## src/rtl/branch_hazard_ctrl.sv

```systemverilog
// Stall/flush controller for the ID-stage branch resolution path of a 5-stage MIPS pipeline.
// Optional performance counters are enabled with `define BHU_PERF_CNT_EN.
//
// state     | meaning
// ----------+-----------------------------------------------------------------
// ST_RUN    | normal issue; hazards evaluated, flush on taken branch / jump
// ST_STALL  | extra stall cycles owed to a load feeding a branch; bubbles ID/EX
// ST_FREEZE | external hold; return state and cnt preserved until hold drops
module branch_hazard_ctrl (
    input  logic       clk,
    input  logic       rst_n,
    input  logic       branch,
    input  logic       jump,
    input  logic       uses_rs,
    input  logic       uses_rt,
    input  logic [4:0] rs,
    input  logic [4:0] rt,
    input  logic       branch_taken,
    input  logic       reg_write_idex,
    input  logic       mem_read_idex,
    input  logic [4:0] writebackreg_idex,
    input  logic       reg_write_exmem,
    input  logic       mem_read_exmem,
    input  logic [4:0] writebackreg_exmem,
    input  logic       hold,
    output logic       stall_pc,
    output logic       stall_ifid,
    output logic       flush_idex,
    output logic       flush_ifid,
    output logic       busy
`ifdef BHU_PERF_CNT_EN
    ,
    output logic [15:0] stall_cycles,
    output logic [15:0] flush_count
`endif
);

    typedef enum logic [1:0] {
        ST_RUN    = 2'd0,
        ST_STALL  = 2'd1,
        ST_FREEZE = 2'd2
    } state_t;

    state_t     state;
    state_t     state_nxt;
    state_t     saved_state;
    state_t     saved_nxt;
    state_t     eff_state;
    logic [1:0] cnt;
    logic [1:0] cnt_nxt;
    logic [1:0] need_n;
    logic       match_idex;
    logic       match_exmem;
    logic       stall_int;
    logic       flush_idex_int;
    logic       flush_ifid_int;

    assign match_idex  = (writebackreg_idex != 5'd0) &&
                         ((uses_rs && (writebackreg_idex == rs)) ||
                          (uses_rt && (writebackreg_idex == rt)));
    assign match_exmem = (writebackreg_exmem != 5'd0) &&
                         ((uses_rs && (writebackreg_exmem == rs)) ||
                          (uses_rt && (writebackreg_exmem == rt)));

    // ALU results in EX/MEM are already reachable by the ID forwarding muxes,
    // so reg_write_exmem alone never costs a stall.
    always_comb begin
        need_n = 2'd0;
        if (branch && mem_read_idex && match_idex)
            need_n = 2'd2;
        else if (branch && reg_write_idex && !mem_read_idex && match_idex)
            need_n = 2'd1;
        else if (branch && mem_read_exmem && match_exmem)
            need_n = 2'd1;
        else if (!branch && mem_read_idex && match_idex)
            need_n = 2'd1;
    end

    // Once hold drops, FREEZE behaves as the saved state in that same cycle.
    assign eff_state = (state == ST_FREEZE) ? saved_state : state;

    always_ff @(posedge clk or negedge rst_n) begin
        if (!rst_n) begin
            state       <= ST_RUN;
            saved_state <= ST_RUN;
            cnt         <= 2'd0;
        end else begin
            state       <= state_nxt;
            saved_state <= saved_nxt;
            cnt         <= cnt_nxt;
        end
    end

    always_comb begin
        state_nxt = state;
        saved_nxt = saved_state;
        cnt_nxt   = cnt;
        if (hold) begin
            state_nxt = ST_FREEZE;
            if (state != ST_FREEZE)
                saved_nxt = state;
        end else begin
            case (eff_state)
                ST_RUN: begin
                    if (need_n != 2'd0) begin
                        cnt_nxt   = need_n - 2'd1;
                        state_nxt = ((need_n - 2'd1) != 2'd0) ? ST_STALL : ST_RUN;
                    end else begin
                        state_nxt = ST_RUN;
                    end
                end
                ST_STALL: begin
                    cnt_nxt   = cnt - 2'd1;
                    state_nxt = (cnt == 2'd1) ? ST_RUN : ST_STALL;
                end
                default: begin
                    state_nxt = ST_RUN;
                    cnt_nxt   = 2'd0;
                end
            endcase
        end
    end

    // A bubble is never inserted under hold: ID/EX is frozen, not advancing.
    always_comb begin
        stall_int      = 1'b0;
        flush_idex_int = 1'b0;
        flush_ifid_int = 1'b0;
        if (hold) begin
            stall_int = 1'b1;
        end else begin
            case (eff_state)
                ST_RUN: begin
                    if (need_n != 2'd0) begin
                        stall_int      = 1'b1;
                        flush_idex_int = 1'b1;
                    end else begin
                        flush_ifid_int = jump | (branch & branch_taken);
                    end
                end
                ST_STALL: begin
                    stall_int      = 1'b1;
                    flush_idex_int = 1'b1;
                end
                default: begin
                    stall_int = 1'b1;
                end
            endcase
        end
    end

    assign stall_pc   = stall_int & rst_n;
    assign stall_ifid = stall_int & rst_n;
    assign flush_idex = flush_idex_int & rst_n;
    assign flush_ifid = flush_ifid_int & rst_n;
    assign busy       = (state != ST_RUN) & rst_n;

`ifdef BHU_PERF_CNT_EN
    always_ff @(posedge clk or negedge rst_n) begin
        if (!rst_n) begin
            stall_cycles <= 16'd0;
            flush_count  <= 16'd0;
        end else begin
            if (stall_int && !hold && (stall_cycles != 16'hFFFF))
                stall_cycles <= stall_cycles + 16'd1;
            if (flush_ifid_int && (flush_count != 16'hFFFF))
                flush_count <= flush_count + 16'd1;
        end
    end
`endif

endmodule

```

## config.mk

```make
export PLATFORM = asap7
export DESIGN_NAME = branch_hazard_ctrl
export DESIGN_NICKNAME = d
export VERILOG_FILES = /design/src/rtl/branch_hazard_ctrl.sv
export SDC_FILE = /design/constraint.sdc
export NUM_CORES = 1
export LEC_CHECK = 0
export BUFFER_PORTS_ARGS = -buffer_cell BUFx2_ASAP7_75t_R
export CAP_MARGIN = 10
export CORE_MARGIN = 1
export CORE_UTILIZATION = 49
export CORNER = WC
export DETAILED_ROUTE_END_ITERATION = 16
export GPL_TIMING_DRIVEN = 0
export PLACE_DENSITY = 0.81
export SETUP_SLACK_MARGIN = 15.0
export SYNTH_ARGS = -nofsm -noshare
export SYNTH_HDL_FRONTEND = slang
export SYNTH_SLANG_ARGS = --single-unit
```

## constraint.sdc

```tcl
# times in ps, capacitances in fF
create_clock -name clk -period 456 [get_ports clk]
set_input_delay 0 -clock clk [delete_from_list [all_inputs] [get_ports clk]]
set_output_delay 0 -clock clk [all_outputs]
set_load 5 [all_outputs]
```

After elaboration in Yosys (flattened, before gate mapping)
Index checks and enable logic that the tools add are counted.
{ "word_totals": {"mem_bits_ro": 0, "mem_bits_rw": 0, "latch_bits": 0, "input_bits": 32, "regBits": 6, "memories": 0} }
{ "classes": {"add_sub_neg": 2, "reduce_logical": 27, "div_mod_pow": 0, "eq_ne": 9, "n_bitwise": 7, "n_shift": 0, "n_mux": 20, "order_cmp": 0, "n_mul": 0} }
{ "ops": {"columns": ["operator", "count"], "rows": [
  ["$eq 5x5->1", 4],
  ["$logic_and 1x1->1", 15],
  ["$mux 1", 13],
  ["$reduce_bool 5->1", 2],
  ["$mux 2", 4],
  ["$pmux 2 s2", 2],
  ["$reduce_bool 2->1", 3],
  ["$and 1x1->1", 5],
  ["$eq 2x1->1 const B", 2],
  ["$ne 2x2->1 const B", 2],
  ["$reduce_and 2->1", 2],
  ["$sub 2x1->2 const B", 2],
  ["$eq 2x2->1 const B", 1],
  ["$logic_not 1->1", 2],
  ["$logic_not 2->1", 1],
  ["$logic_or 1x1->1", 2],
  ["$pmux 1 s2", 1],
  ["$not 1->1", 1],
  ["$or 1x1->1", 1]
]} }

Longest topological paths before layout
Gate-level depths: netlist (run 1).
{ "depth": {"ltp_word": 15, "ltp_mapped": 7} }

Worst setup path after synthesis (run 1)
Ideal clock, no wire load.
{ "synth_path": {"kind": "flip-flop to output port", "start": "reg state[1]", "end": "out stall_pc", "n_path_buf": 2, "setup_slack_ps": 117.5, "path_stages_with_launch": 7, "t_arrival_ps": 338.5, "cell_sequence": "DFFASRHQNx1 -> BUFx2 -> AO21x1 -> AND2x2 -> AND4x2 -> NOR2x1 -> BUFx2"} }
{ "synth_between": {"elab_chain_len": 6} }
{ "synth_rtl": {"columns": ["item", "line", "text"], "rows": [
  ["start, declared", "44", "state_t state;"],
  ["start signal, assigned", "88", "state <= state_nxt;"],
  ["$eq 2x2->1", "80", "assign eff_state = (state == ST_FREEZE) ? saved_state : state;"],
  ["$mux 2 (*)", "80", null],
  ["$logic_not 2->1 (*)", "132", "case (eff_state)"],
  ["$mux 1 (*)", "132", null],
  ["$mux 1 (*)", "129", "if (hold) begin"],
  ["$and 1x1->1 (*)", null, null],
  ["end, declared", "26", "output logic stall_pc,"]
]} }
Every way passes the cells marked *; elsewhere a longest branch is shown, timed or not.

Worst setup path after layout (run 1)
{ "layout_path": {"start": "reg state[1]", "end": "out stall_pc"} }
{ "layout_between": {"elab_chain_len": 6} }
{ "layout_rtl": {"columns": ["item", "line", "text"], "rows": [
  ["$eq 2x2->1", "80", null],
  ["$mux 2 (*)", "80", null],
  ["$logic_not 2->1 (*)", "132", null],
  ["$mux 1 (*)", "132", null],
  ["$mux 1 (*)", "129", null],
  ["$and 1x1->1 (*)", "152", "assign stall_pc = stall_int & rst_n;"]
]} }
Marked as above.

==> results.py, run 1 <==
metrics = {
    "detailed_routing": {
        "m3WireLength_um": 125,
        "totalWireLength_um": 234,
        "via_count": 943,
        "drtIter0Drc": 8,
        "drc": 0,
        "viasPerCell": 5.61,
        "antenna_left": 0,
        "firstDrtPassIters": 2,
        "route.m4.wl_um": 21,
        "wl_per_cell_um": 1.39,
        "drt-m2-wl_um": 74,
    },
    "grt": {
        "grt_max_degree": 9,
        "track_usage_pct": 7.23,
        "grt_pass1_vias": 1039,
        "grt_pass1_wl_um": 418,
        "grt_overflow": 0,
    },
    "clocking": {
        "postCtsSetupBuffers": 0,
        "clk_pin_slew_worst_paths_ps": 18,
        "cts_tree": "built",
        "clockBufferDepth": 2,
        "clock_latency_ps": 51,
        "cts_buffers": 3,
        "cts.sinks": 6,
        "root_buffer": "BUFx2",
        "htree_levels": 1,
    },
    "worst_setup_path": {
        "endpoint_kind": "output pin",
        "crit_required_ps": 456,
        "crit_chain": "BUFx2 > AO21x1 > AND2x2 > AND4x2 > NOR2x1 > BUFx2 > BUFx2",
        "arrival_ps": 397,
        "crit_top_cell": "BUFx2",
        "critPathSlowestCell": "DFFASRHQNx1",
        "critical_path_class": "reg -> out",
        "startpoint_type": "flip-flop",
        "slowest_delay_ps": 78,
        "critPathMaxFanout": 8,
    },
    "synthesis": {
        "synthTopCellsByArea": "XNOR2x2 (28%), DFFASRHQNx1 (20%), AO21x1 (4.6%)",
        "postSynth.asyncResetShare_pct": 100,
        "synth.most_common_cell": "XNOR2x2",
        "seq_area_frac_synth_pct": 20.1,
        "synth_cells": 87,
        "yosys_warnings": 1,
        "synth_top_area_cell": "XNOR2x2",
        "synth_top_cell_area_share_pct": 28.3,
        "yosys-top-cells-count": "XNOR2x2 (20), INVx1 (9), AO21x1 (6), DFFASRHQNx1 (6)",
        "synth_cell_types": 28,
        "synthFlopType": "DFFASRHQNx1",
        "synth_area_um2": 11.3,
        "syn_area_per_cell_um2": 0.130,
        "ys_seq_elements": 6,
    },
    "placed_design": {
        "portBuffers": 35,
        "dp_hpwl_um": 212,
        "gp_congestion": 0.516,
        "dp_cells": 161,
    },
    "floorplanning": {
        "core_um2": 21.8,
        "dieArea_um2": 46.4,
        "die_h_um": 6.81,
        "die_x_um": 6.81,
        "initial_utilization_pct": 52.0,
        "ioPinCount": 37,
        "num_rows": 17,
    },
    "pwr": {
        "leakage_nw": 165,
        "p_per_area_mw_per_mm2": 3590,
        "clockPowerShare_pct": 16.3,
        "irDropWorstVdd_mv": 2.06,
        "switchingPower_mw": 0.0186,
        "switching_share_pct": 33.1,
        "p_seq_share_pct": 28.2,
        "combinationalPowerShare_pct": 55.5,
        "internal-power_mw": 0.0374,
    },
    "sta": {
        "max_freq_ghz": 2.52,
        "fin_skew_ps": 2.25,
        "tightest_slew_ps": 70.6,
        "period_needed_ps": 397,
        "slew_violations": 0,
        "fin_crit_sh_pct": 87.0,
        "grt_setup_unrepaired": "no",
        "setup_viol": 0,
        "fin_tns_setup_ps": 0,
        "final-hold-violation-count": 0,
        "maxSlewHeadroom_pct": 77.9,
    },
    "final_layout": {
        "nNetsFinal": 168,
        "fillers": 131,
        "area_growth_pct": 37.7,
        "instances_no_fill": 168,
        "drive_gt1_share_pct": 63.4,
        "n_antenna_cell": 0,
    },
    "worst_hold_path": {
        "hold_path_class": "in -> async",
    },
    "flow_run": {
        "drv_cap": 0,
    },
    "status": {
        "status": "completed",
    },
}
flip-flops by register name, summed over array words and instances (netlist names):
name	count
state	2
saved_state	2
cnt	2
metal layers:
metal	GRT usage, %	up-vias	part of all wire [%]
M1	-	394	-
M2	12.3	484	32
M3	16.6	49	53
M4	3.15	16	9.0
M5	3.02	0	6.0
M6	0	0	0
M7	0	-	0
logic make-up after synthesis:
group                  synth area share, %
AND/OR/NAND/NOR                       23.3
buffers and inverters                 6.17
flip-flops                            20.1
other                                0.386
XOR/XNOR                              29.8
AO/OA/AOI/OAI                         20.3
stage by stage:
stage / setup WS (ps) / power, mW / util, % / area (um2) / hold WS, ps
4_1_cts: 56.7 / 0.0564 / 71.6 / 15.6 / 3.19
3_3_place_gp: 91.7 / 0.0460 / 69.3 / 15.1 / 4.53
5_1_grt: 47.7 / 0.0583 / 71.6 / 15.6 / 5.70
6_report: 59.3 / 0.0561 / 71.6 / 15.6 / 2.98
3_5_place_dp: 91.7 / 0.0467 / 69.3 / 15.1 / 4.90
2_1_floorplan: 117 / 0.0386 / - / 11.6 / -28.2
worst max-delay path: cells and delay by family, from the launching register on:
kind | cells | cell delay (ps)
buffers and inverters | 3 | 116
DFF | 1 | 78
and+or+nand+nor | 3 | 119
AOI/OAI and AO/OA | 1 | 32
final timing paths:
check / startpoint / cells after the start / end / slack (ps)
max in group asynchronous: rst_n / 3 / cnt[1]$_DFFE_PN0P_ / 433
hold / removal: rst_n / 3 / saved_state[0]$_DFFE_PN0P_ / 3
setup reg to reg: state[1]$_DFF_PN0_ / 5 / cnt[0]$_DFFE_PN0P_ / 116
setup / recovery: state[1]$_DFF_PN0_ / 7 / stall_pc / 59
hold reg to reg: saved_state[1]$_DFFE_PN0P_ / 1 / saved_state[1]$_DFFE_PN0P_ / 98
min in group clk: hold / 3 / state[1]$_DFF_PN0_ / 5
placed cells by master (no fill, tap or decap), types with 2 or more instances in the layout:
cell type and n:
AND4x2 2, NAND2x2 2, AOI21x1 2, DFFASRHQNx1 6, AND3x1 4, AO21x1 6
BUFx2 45, INVx1 9, AND4x1 5, OA21x2 5, NAND2x1 5, XNOR2x2 20
AND2x2 3, TIEHIx1 6
power by group through the flow:
stage	sequential, mW	combinational [mW]	clock [mW]
6_report	0.0158	0.0311	0.00915
2_1_floorplan	0.0157	0.0230	0
5_1_grt	0.0160	0.0325	0.00975
4_1_cts	0.0158	0.0312	0.00930
3_3_place_gp	0.0159	0.0300	0
3_5_place_dp	0.0160	0.0307	0
layout make-up:
class | instances | area (um2) | area share (%)
tie | 6 | 0.262 | 1.68
sequential | 6 | 2.27 | 14.6
timing repair buffer | 39 | 2.84 | 18.2
clock buffer | 3 | 0.219 | 1.40
buffer | 4 | 0.306 | 1.96
inverter | 9 | 0.394 | 2.52
tap | 34 | 0.991 | 6.35
multi-input combinational | 67 | 8.33 | 53.3
repair_timing:
| action | 4_1_cts | 5_1_grt |
|---|---|---|
| hold endpoints to repair | 7 | 0 |
| hold buffers | 4 | 0 |
| gates resized for setup | 0 | 0 |
Power figures use the tool's default switching activity.
==> inputs of run 2 (changes only) <==
- CELL_PAD_IN_SITES_DETAIL_PLACEMENT: unset -> 1
- CELL_PAD_IN_SITES_GLOBAL_PLACEMENT: unset -> 2
- CORE_UTILIZATION: 49 -> 29
- PLACE_DENSITY: 0.81 -> unset
- PLACE_DENSITY_LB_ADDON: unset -> 0.1
==> results.py, run 2 (same netlist as run 1, synthesis figures left out) <==
metrics = {
    "status": {
        "status": "finished, violations left",
        "violations": "negative hold slack",
    },
    "sta": {
        "fin_tns_setup_ps": 0,
        "tightest_slew_ps": 70.1,
        "final-hold-violation-count": 2,
        "slew_violations": 0,
        "hold_ws_ps": -0.255,
        "fin_skew_ps": 2.31,
        "fin_crit_sh_pct": 88.6,
        "period_needed_ps": 404,
        "maxSlewHeadroom_pct": 78.1,
        "setup_viol": 0,
        "max_freq_ghz": 2.48,
        "grt_setup_unrepaired": "no",
    },
    "worst_setup_path": {
        "cp_top_family": "simple AND/OR/NAND/NOR gates",
        "worstReg2RegStart": "state[1]$_DFF_PN0_",
        "arrival_ps": 404,
        "crit_required_ps": 456,
        "regToRegSetupSlack_ps": 114,
        "endpoint_kind": "output pin",
        "crit_top_cell": "BUFx2",
        "slowest_delay_ps": 81,
        "crit_chain": "BUFx2 > AO21x1 > AND2x2 > AND4x2 > NOR2x1 > BUFx2 > BUFx2",
        "critPathSlowestCell": "DFFASRHQNx1",
        "critical_path_class": "reg -> out",
        "worst-path-buf-inv": 3,
        "critPathMaxFanout": 8,
        "crit_start": "state[1]$_DFF_PN0_",
        "startpoint_type": "flip-flop",
    },
    "final_layout": {
        "regArea_um2": 2.27,
        "final_common_cell": "BUFx2",
        "mostFrequentLayoutCells": "BUFx2 (45), XNOR2x2 (20), INVx1 (9)",
        "final_area_um2": 15.9,
        "fillers": 262,
        "reg_top3": "cnt (2), saved_state (2), state (2)",
        "nNetsFinal": 168,
        "n_antenna_cell": 0,
        "multi_input_area_um2": 8.33,
        "drive_gt1_share_pct": 63.4,
        "area_growth_pct": 40.2,
    },
    "detailed_routing": {
        "totalWireLength_um": 274,
        "firstDrtPassIters": 2,
        "viasPerCell": 5.46,
        "antenna_left": 0,
        "drc": 0,
        "wl_per_cell_um": 1.54,
        "drtIter0Drc": 13,
        "via_count": 972,
    },
    "grt": {
        "grt_overflow": 0,
        "grt_max_degree": 9,
        "track_usage_pct": 5.49,
        "grt_pass1_vias": 1022,
        "grt_pass1_wl_um": 461,
    },
    "placed_design": {
        "gp_congestion": 0.489,
        "placed_area_um2": 15.4,
        "dp_hpwl_um": 233,
        "portBuffers": 35,
    },
    "floorplanning": {
        "core_um2": 36.9,
        "die_h_um": 8.25,
        "dieArea_um2": 68.1,
        "num_rows": 22,
        "initial_utilization_pct": 30.8,
        "ioPinCount": 37,
        "die_x_um": 8.25,
    },
    "clocking": {
        "clockBufferDepth": 2,
        "cts.sinks": 6,
        "clk_pin_slew_worst_paths_ps": 21,
        "cts_buffers": 3,
        "htree_levels": 1,
        "cts-resized-gates": 0,
        "cts_tree": "built",
        "clock_latency_ps": 53,
        "root_buffer": "BUFx2",
    },
    "pwr": {
        "leakage_nw": 165,
        "p_per_area_mw_per_mm2": 3570,
        "irDropWorstVdd_mv": 1.19,
    },
    "worst_hold_path": {
        "hold_path_class": "in -> async",
    },
    "flow_run": {
        "drv_cap": 0,
    },
}
run 2: timing repair:
action                                 CTS  global route
hold buffers                             4             0
endpoints found under the hold margin    7             0
setup buffers                            0             0
run 2: worst paths after layout:
path	to	cells after the start
max	stall_pc	7
min	saved_state[1]$_DFFE_PN0P_	3
min in group clk	state[1]$_DFF_PN0_	3
max reg2reg	cnt[0]$_DFFE_PN0P_	5
min reg2reg	saved_state[1]$_DFFE_PN0P_	1
max in group asynchronous	cnt[1]$_DFFE_PN0P_	3
run 2: stage by stage:
step	cells	utilization (%)	setup slack, ps	hold slack (ps)	total power [mW]
finish	178	43.1	52.1	-0.255	0.0567
global route	178	43.1	35.5	0.403	0.0594
CTS	178	43.1	52.0	0.310	0.0570
detailed placement	171	41.7	91.2	7.53	0.0467
global placement	171	41.7	90.7	6.97	0.0465
floorplan	92	-	117	-28.2	0.0386
run 2: cell type report:
cell class,count,share of cell area (%)
repair buffers,39,17.9
plain buffers,4,1.92
well taps,44,8.07
inverters,9,2.47
tie cells,6,1.65
clock buffers,3,1.37
multi-input cells,67,52.3
flip-flops and latches,6,14.3
run 2: metal layers:
metal	track usage, %	up-vias	wire [um]
M1	-	394	-
M2	12.3	506	118
M4	2.33	27	17
M6	0	0	0
M7	0	-	0
M3	9.05	45	112
M5	3.61	0	26
run 2: power breakdown:
| part | internal [mW] | switching [mW] | leakage [nW] |
|---|---|---|---|
| Combinational | 0.0189 | 0.0122 | 150 |
| Clock | 0.00520 | 0.00467 | 2.83 |
| Sequential | 0.0132 | 0.00239 | 12.6 |
run 2: worst min-delay path, cell delays in order:
cell	delay, ps
BUFx2	19
BUFx2	30
BUFx2	42
